File: src/rtl/mc_path_scheduler.sv
// Path/step sequencer for the Monte Carlo engine: issues engine loads, tracks indices, emits strobes.
// Optional per-step watchdog is built when MC_TIMEOUT_EN is defined.
module mc_path_scheduler #(
  parameter int NUM_STEPS      = 4,
  parameter int STEP_W         = 4,
  parameter int PATH_W         = 8,
  parameter int TIMEOUT_CYCLES = 64
) (
  input  logic              clk,
  input  logic              rst,
  input  logic              start,
  input  logic              abort,
  input  logic [PATH_W-1:0] cfg_paths,
  input  logic              engine_done,
  output logic              engine_load,
  output logic              busy,
  output logic [STEP_W-1:0] step_idx,
  output logic [PATH_W-1:0] path_idx,
  output logic              step_valid,
  output logic              path_valid,
  output logic              done,
  output logic              aborted,
  output logic              timeout_err
);

  typedef enum logic [2:0] {
    IDLE,
    ISSUE,
    WAIT_LO,
    WAIT_HI,
    FINISH
  } state_t;

  localparam logic [STEP_W-1:0] LAST_STEP = STEP_W'(NUM_STEPS - 1);
  localparam logic [PATH_W-1:0] ONE_PATH  = PATH_W'(1);

  state_t            state;
  logic [PATH_W-1:0] paths_lat;
  logic [PATH_W-1:0] last_path_idx;
  logic              last_step;
  logic              last_path;
  logic              wd_trip;

  assign last_path_idx = paths_lat - ONE_PATH;
  assign last_step     = (step_idx == LAST_STEP);
  assign last_path     = (path_idx == last_path_idx);

`ifdef MC_TIMEOUT_EN
  localparam int WD_W = $clog2(TIMEOUT_CYCLES + 1);

  logic [WD_W-1:0] wd_cnt;
  logic            in_wait;

  assign in_wait = (state == WAIT_LO) || (state == WAIT_HI);
  assign wd_trip = in_wait && (wd_cnt == WD_W'(TIMEOUT_CYCLES - 1));

  // ISSUE always precedes WAIT_LO, so clearing there restarts the count for every step
  always_ff @(posedge clk) begin
    if (rst) begin
      wd_cnt <= '0;
    end else if (state == ISSUE) begin
      wd_cnt <= '0;
    end else if (in_wait && !wd_trip) begin
      wd_cnt <= wd_cnt + 1'b1;
    end
  end
`else
  localparam int unused_timeout_cycles = TIMEOUT_CYCLES;

  assign wd_trip     = 1'b0;
  assign timeout_err = 1'b0;
`endif

  always_ff @(posedge clk) begin
    if (rst) begin
      state       <= IDLE;
      paths_lat   <= '0;
      engine_load <= 1'b0;
      busy        <= 1'b0;
      step_idx    <= '0;
      path_idx    <= '0;
      step_valid  <= 1'b0;
      path_valid  <= 1'b0;
      done        <= 1'b0;
      aborted     <= 1'b0;
`ifdef MC_TIMEOUT_EN
      timeout_err <= 1'b0;
`endif
    end else begin
      engine_load <= 1'b0;
      step_valid  <= 1'b0;
      path_valid  <= 1'b0;
      done        <= 1'b0;
      aborted     <= 1'b0;

      if (state != IDLE && abort) begin
        state   <= IDLE;
        busy    <= 1'b0;
        aborted <= 1'b1;
      end else if (wd_trip) begin
        state   <= IDLE;
        busy    <= 1'b0;
        aborted <= 1'b1;
`ifdef MC_TIMEOUT_EN
        timeout_err <= 1'b1;
`endif
      end else begin
        case (state)
          IDLE: begin
            if (start) begin
              busy      <= 1'b1;
              step_idx  <= '0;
              path_idx  <= '0;
              paths_lat <= cfg_paths;
`ifdef MC_TIMEOUT_EN
              timeout_err <= 1'b0;
`endif
              if (cfg_paths != '0) begin
                state       <= ISSUE;
                engine_load <= 1'b1;
              end else begin
                state <= FINISH;
              end
            end
          end

          // Indices advance one cycle late so they still name the completed step while step_valid is high
          ISSUE: begin
            state <= WAIT_LO;
            if (step_valid) begin
              if (last_step) begin
                step_idx <= '0;
                path_idx <= path_idx + 1'b1;
              end else begin
                step_idx <= step_idx + 1'b1;
              end
            end
          end

          WAIT_LO: begin
            if (!engine_done) begin
              state <= WAIT_HI;
            end
          end

          WAIT_HI: begin
            if (engine_done) begin
              step_valid <= 1'b1;
              if (last_step) begin
                path_valid <= 1'b1;
                if (last_path) begin
                  state <= FINISH;
                end else begin
                  state       <= ISSUE;
                  engine_load <= 1'b1;
                end
              end else begin
                state       <= ISSUE;
                engine_load <= 1'b1;
              end
            end
          end

          FINISH: begin
            done  <= 1'b1;
            busy  <= 1'b0;
            state <= IDLE;
            if (step_valid) begin
              step_idx <= '0;
            end
          end

          default: begin
            state <= IDLE;
            busy  <= 1'b0;
          end
        endcase
      end
    end
  end

endmodule

File: config.mk
export PLATFORM = ihp-sg13g2
export DESIGN_NAME = mc_path_scheduler
export DESIGN_NICKNAME = d
export VERILOG_FILES = /design/src/rtl/mc_path_scheduler.sv
export SDC_FILE = /design/constraint.sdc
export NUM_CORES = 1
export LEC_CHECK = 0
export ABC_AREA = 0
export BUFFER_PORTS_ARGS = -buffer_cell sg13g2_buf_2
export CAP_MARGIN = 10
export CORE_MARGIN = 20
export CORE_UTILIZATION = 30
export DETAILED_ROUTE_END_ITERATION = 8
export GPL_TIMING_DRIVEN = 1
export PLACE_DENSITY = 0.46
export RECOVER_POWER = 100
export REMOVE_ABC_BUFFERS = 1
export SETUP_SLACK_MARGIN = 0.3
export SLEW_MARGIN = 10
export SYNTH_ARGS = -nofsm -noshare
export SYNTH_HDL_FRONTEND = slang
export SYNTH_SLANG_ARGS = --single-unit
File: constraint.sdc
create_clock -name clk -period 1.93 [get_ports clk]
set_clock_uncertainty 0.1 [all_clocks]
set_input_delay 0.193 -clock clk [delete_from_list [all_inputs] [get_ports clk]]
set_output_delay 0.193 -clock clk [all_outputs]
set_load 0.05 [all_outputs]
==> qor.csv, run 1 <==
metric,value,unit
clkTransAtPathRegs,40,ps
postRouteAntennaNets,0,
n_tap_cell,0,
final_cell_mix,"dfrbpq_1 (29), tiehi (29), nand2_1 (27), buf_1 (27), a21oi_1 (16)",
drv_fanout,0,
slew_headroom,82.9,%
p_leak,0.397,uW
wl_metal4,24,um
timing.setup.tns,0,ps
worst_slew_pin_slew,428,ps
slew_viol_final,0,
rsz0062_at_grt,no,
worstHoldPathType,in -> reg,
die_x,142,um
cts_tree,built,
synth_ff_type,dfrbpq_1,
wl_metal3,2980,um
dp_hpwl,4760,um
grt_pass1_wl,9530,um
place.gp.congestion,0.498,
fp.dieH,142,um
status,finished clean,
clkLatencyLatePin,230,ps
grt_pass1_vias,1602,
hold_violations,0,
irDropWorstVdd,0.00212,V
io_pins,32,
worst-setup-path-type,reg -> reg,
drt_pass1_iterations,4,
power_density,359,mW/mm^2
via_per_inst,5.48,
end_kind,flop,
drive_gt1_share,8.73,%
ys_ff_latch,29,
drt-initial-drc-count,79,
fillers,692,
placement_rows,26,
cts_max_level,3,
ys.warnings.count,1,
setup_violations,0,
cp.arrival,1380,ps
syn_area,0.00312,mm^2
vias,1508,
post-place-ws,521,ps
post-cts-setup-buffers,0,
setup_slack,543,ps
grt_max_degree,9,
finalCritPeriodShare,71.9,%
root_buffer,buf_4,
ys_types,33,
synth_cells,203,
holdBufCountCts,0,
drv_cap,0,
grt-ovfl-total,0,
syn2layout_area_growth,18.8,%
cts.sinks,29,
cts_made_buffers,9,
num-nets-final,287,
dieArea,0.0202,mm^2
cts_buffer_depth,2,
io_buffers,30,
avgSynthCellArea,15.4,um^2
wl_metal2,2960,um
start_util,31.2,%
worstSetupStartpointType,flop,
core,0.0100,mm^2
routedWlPerCell,21.7,um
ys_seq_area_share,45.6,%
drt-total-wl,5980,um
cts_resized,0,
diodes,0,
cp_max_fo,8,
clock.fmax,0.721,GHz
drc,0,
fin_crit,1390,ps
cp.required,1930,ps
grt_usage,4.43,%
antenna_found_initial,0,
[cells in the mapped netlist (3+ instances only)]
cell type	n	share of area (%)
mux2_1	3	1.7
nand3_1	5	1.5
buf_1	3	0.70
nand4_1	8	2.8
xnor2_1	4	1.9
nor2_1	15	3.5
and4_1	3	1.4
nand2b_1	6	1.7
nand3b_1	5	2.0
and2_1	9	2.6
inv_1	6	1.0
a21oi_1	16	4.7
nor2b_1	6	1.7
nor4_1	5	1.7
buf_2	4	1.2
nor3_1	3	0.87
a221oi_1	3	1.4
dfrbpq_1	29	46
a21o_1	4	1.6
o21ai_1	13	3.8
or2_1	7	2.0
xor2_1	9	4.2
nand2_1	27	6.3
[per-stage QoR]
stage	instance area [um^2]	utilization [%]	hold slack (ps)	instances	power, uW
floorplan	3260	-	146	224	965
global route	3710	37.0	21.8	275	1390
detailed placement	3600	36.0	205	263	1020
CTS	3750	37.5	32.9	275	1340
global placement	3600	36.0	201	263	1020
finish	3710	37.0	45.5	275	1330
[worst paths after layout]
check                                  start           end  slack, ps  depth (start not counted)
worst max-delay path             step_idx[1]   path_idx[3]        540                          5
worst min-delay path            cfg_paths[0]  paths_lat[0]         50                          3
worst max register to register   step_idx[1]   path_idx[3]        540                          5
worst min register to register          busy          busy        210                          2
[logic make-up (layout without fill, tap and decap cells)]
logic type | count (synthesis) | after routing | share of synthesized area, %
AND/OR/NAND/NOR | 105 | 105 | 31.0
AO/OA/AOI/OAI | 38 | 38 | 12.3
flip-flops | 29 | 29 | 45.6
XOR/XNOR | 13 | 13 | 6.05
buffers and inverters | 13 | 57 | 2.91
multiplexers | 3 | 3 | 1.75
other | 2 | 30 | 0.465
[sequential cells by signal, summed over array words and instances, names as in the netlist]
register	cells
aborted	1
busy	1
done	1
engine_load	1
path_idx	8
path_valid	1
paths_lat	8
state	3
step_idx	4
step_valid	1
[power by group]
group / switching (uW) / total [uW] / internal, uW
Combinational: 94.7 / 151 / 56.3
Clock: 152 / 327 / 175
Sequential: 13.2 / 852 / 838
Total: 260 / 1330 / 1070
[critical path, cell delays in order, from the launching register on]
cell and delay, ps:
dfrbpq_1 210, nand3b_1 160, o21ai_1 390, nand4_1 200
xor2_1 130, nor2_1 60
[area by class of cell]
cell class / count / area, um^2 / share of cell area [%]
repair buffers: 39 / 305 / 8.23
inverters: 6 / 32.7 / 0.881
multi-input cells: 159 / 1580 / 42.7
tie cells: 30 / 218 / 5.88
flip-flops and latches: 29 / 1420 / 38.3
clock inverters: 3 / 16.3 / 0.441
clock buffers: 9 / 131 / 3.53
[layer usage]
metal / share of wire, % / global-route usage (%) / vias to the layer above
Metal1: - / - / 841
Metal2: 50 / 10.0 / 647
Metal3: 50 / 7.93 / 14
Metal4: 0.40 / 0 / 6
Metal5: 0.27 / 0 / -
Note: power is estimated with default switching activity, not from simulation.
==> run 2, diff against run 1 <==
clock period = 1.4 ns   (was 1.93 ns; I/O delays follow)
==> run 2 against run 1 <==
Global-route usage increased by 0.28 points. Routed wire length rose by 6.9%. Setup slack worse by 370 ps. Total power rose by 41%. Sequential share of layout area decreased by 3.4 points. First-iteration DRC count down 24%. Critical path depth did not move. Sequential cell count stayed put. Register-to-register slack lost 370 ps. Sequential power increased by 38%. Final area rose by 11%. Critical path type unchanged.
==> qor.csv, run 2 (synthesis gave the netlist of run 1 again) <==
metric,value,unit,change
status,finished clean,,
critPathMaxStageDelay,230,ps,-160 ps
clkTransAtPathRegs,40,ps,about the same
timing.setup.tns,0,ps,unchanged
drv_cap,0,,unchanged
n_tap_cell,0,,unchanged
drt_pass1_iterations,4,,unchanged
end_kind,flop,,
postRouteAntennaNets,0,,unchanged
hold_violations,0,,unchanged
drv_fanout,0,,unchanged
post-place-ws,125,ps,-396 ps
drt-total-wl,6390,um,+6.9%
stdcell_count,311,,+13%
fillers,669,,-3.3%
cp_max_fo,7,,-1
final_cell_mix,"buf_1 (51), tiehi (29), nand2_1 (27)",,
rsz0062_at_grt,yes,,
place.gp.congestion,0.497,,-0.14%
grt-ovfl-total,0,,unchanged
clock.fmax,0.817,GHz,+13%
drive_gt1_share,11.9,%,+3.2 points
clkLatencyLatePin,230,ps,about the same
reg2reg_depth,5,,unchanged
setup_violations,0,,unchanged
core,0.0100,mm^2,unchanged
diodes,0,,unchanged
crit_family,simple AND/OR/NAND/NOR gates,,
cp.required,1390,ps,-540 ps
root_buffer,buf_4,,
routedWlPerCell,20.6,um,-5.5%
slew_viol_final,0,,unchanged
grt_usage,4.72,%,+0.28 points
start_util,31.2,%,unchanged
power_density,457,mW/mm^2,+27%
place_inst,269,,+2.3%
die_x,142,um,unchanged
crit_buf_inv,0,,unchanged
grt_max_degree,9,,unchanged
vias,1591,,+5.5%
slew_headroom,89.3,%,+6.4 points
placement_rows,26,,unchanged
setup_slack,176,ps,-367 ps
grt_pass1_vias,1669,,+4.2%
fin_hold_ws,27.9,ps,-17.6 ps
irDropWorstVdd,0.00370,V,+75%
worst-setup-path-type,reg -> reg,,
grt_pass1_wl,10100,um,+5.7%
fp.dieH,142,um,unchanged
cts_buffer_depth,2,,unchanged
crit_cells,5,,unchanged
dieArea,0.0202,mm^2,unchanged
worst_slew_pin_slew,267,ps,-161 ps
fin_util,41.0,%,+4.0 points
critPathSlowestCell,dfrbpq_1,,
cp.arrival,1220,ps,-160 ps
cts_made_buffers,9,,unchanged
layout_commonest_cell,buf_1,,
drc,0,,unchanged
min_path_cells,3,,unchanged
syn2layout_area_growth,31.6,%,
crit_chain,"or4_1, or3_1, a221oi_1, nand4_1, o21ai_1",,
worstSetupStartpointType,flop,,
worstHoldPathType,in -> reg,,
reg.largest.list,"path_idx x8, paths_lat x8, step_idx x4",,
cts.sinks,29,,unchanged
io_buffers,30,,unchanged
via_per_inst,5.12,,-6.7%
finalCritPeriodShare,87.4,%,+16 points
cts_max_level,3,,unchanged
cts_tree,built,,
p_leak,0.377,uW,-5.0%
num-nets-final,323,,+13%
fin_crit,1220,ps,-163 ps
io_pins,32,,unchanged
antenna_found_initial,0,,unchanged
dp_hpwl,4870,um,+2.2%
drt-initial-drc-count,60,,-24%
[run 2: changes by cell type in the layout (fill, tap and decap cells not counted)]
cell | previous run | this run
a21oi_1 | 16 | 15
a21oi_2 | 1 | 2
buf_1 | 27 | 51
buf_2 | 12 | 13
buf_4 | 9 | 10
buf_8 | 0 | 1
dfrbpq_1 | 29 | 21
dfrbpq_2 | 0 | 8
dlygate4sd3_1 | 0 | 9
nor4_1 | 6 | 5
nor4_2 | 0 | 1
[run 2: what timing repair did]
| action | CTS | global route |
|---|---|---|
| setup endpoints to repair | 23 | 23 |
| pin swaps | 18 | 10 |
| setup buffers | 17 | 4 |
| hold endpoints to repair | 9 | 0 |
| gates resized for setup | 15 | 8 |
| hold buffers | 9 | 0 |
[run 2: metal layers]
layer / GRT usage (%) / up-vias / wire (um)
Metal1: - / 914 / -
Metal3: 8.23 / 14 / 3060
Metal4: 0 / 0 / 33
Metal5: 0 / - / 0
Metal2: 10.9 / 663 / 3300
[run 2: where the power goes]
| group | internal, uW | switching (uW) | total (uW) |
|---|---|---|---|
| registers | 1160 | 20.3 | 1180 |
| logic | 109 | 136 | 246 |
| clock network | 241 | 210 | 451 |
| total | 1510 | 367 | 1880 |
[run 2: worst paths after layout]
check,to,start,slack (ps)
max,state[2],paths_lat[0],180
min,step_valid,engine_done,30
max reg2reg,state[2],paths_lat[0],180
min reg2reg,busy,busy,210
[run 2: through the flow]
| step | total power [uW] | instance area [um^2] |
|---|---|---|
| after floorplan | 1330 | 3260 |
| after global placement | 1410 | 3650 |
| after detailed placement | 1410 | 3650 |
| after CTS | 1900 | 4130 |
| after global routing | 1970 | 4100 |
| final | 1880 | 4100 |
[run 2: layout make-up]
class                           count  area (um^2)  share of cell area, %
Clock buffer                        9          131                   3.18
Clock inverter                      3         16.3                  0.398
Inverter                            6         32.7                  0.796
Multi-Input combinational cell    159         1600                   38.9
Sequential cell                    29         1440                   35.0
Tie cell                           30          218                   5.31
Timing Repair Buffer               75          673                   16.4
[run 2: worst reg2reg max path, stage by stage, from the launching register on]
cell      delay [ps]
dfrbpq_1         230
or4_1            230
or3_1            150
a221oi_1         150
nand4_1          130
o21ai_1          100
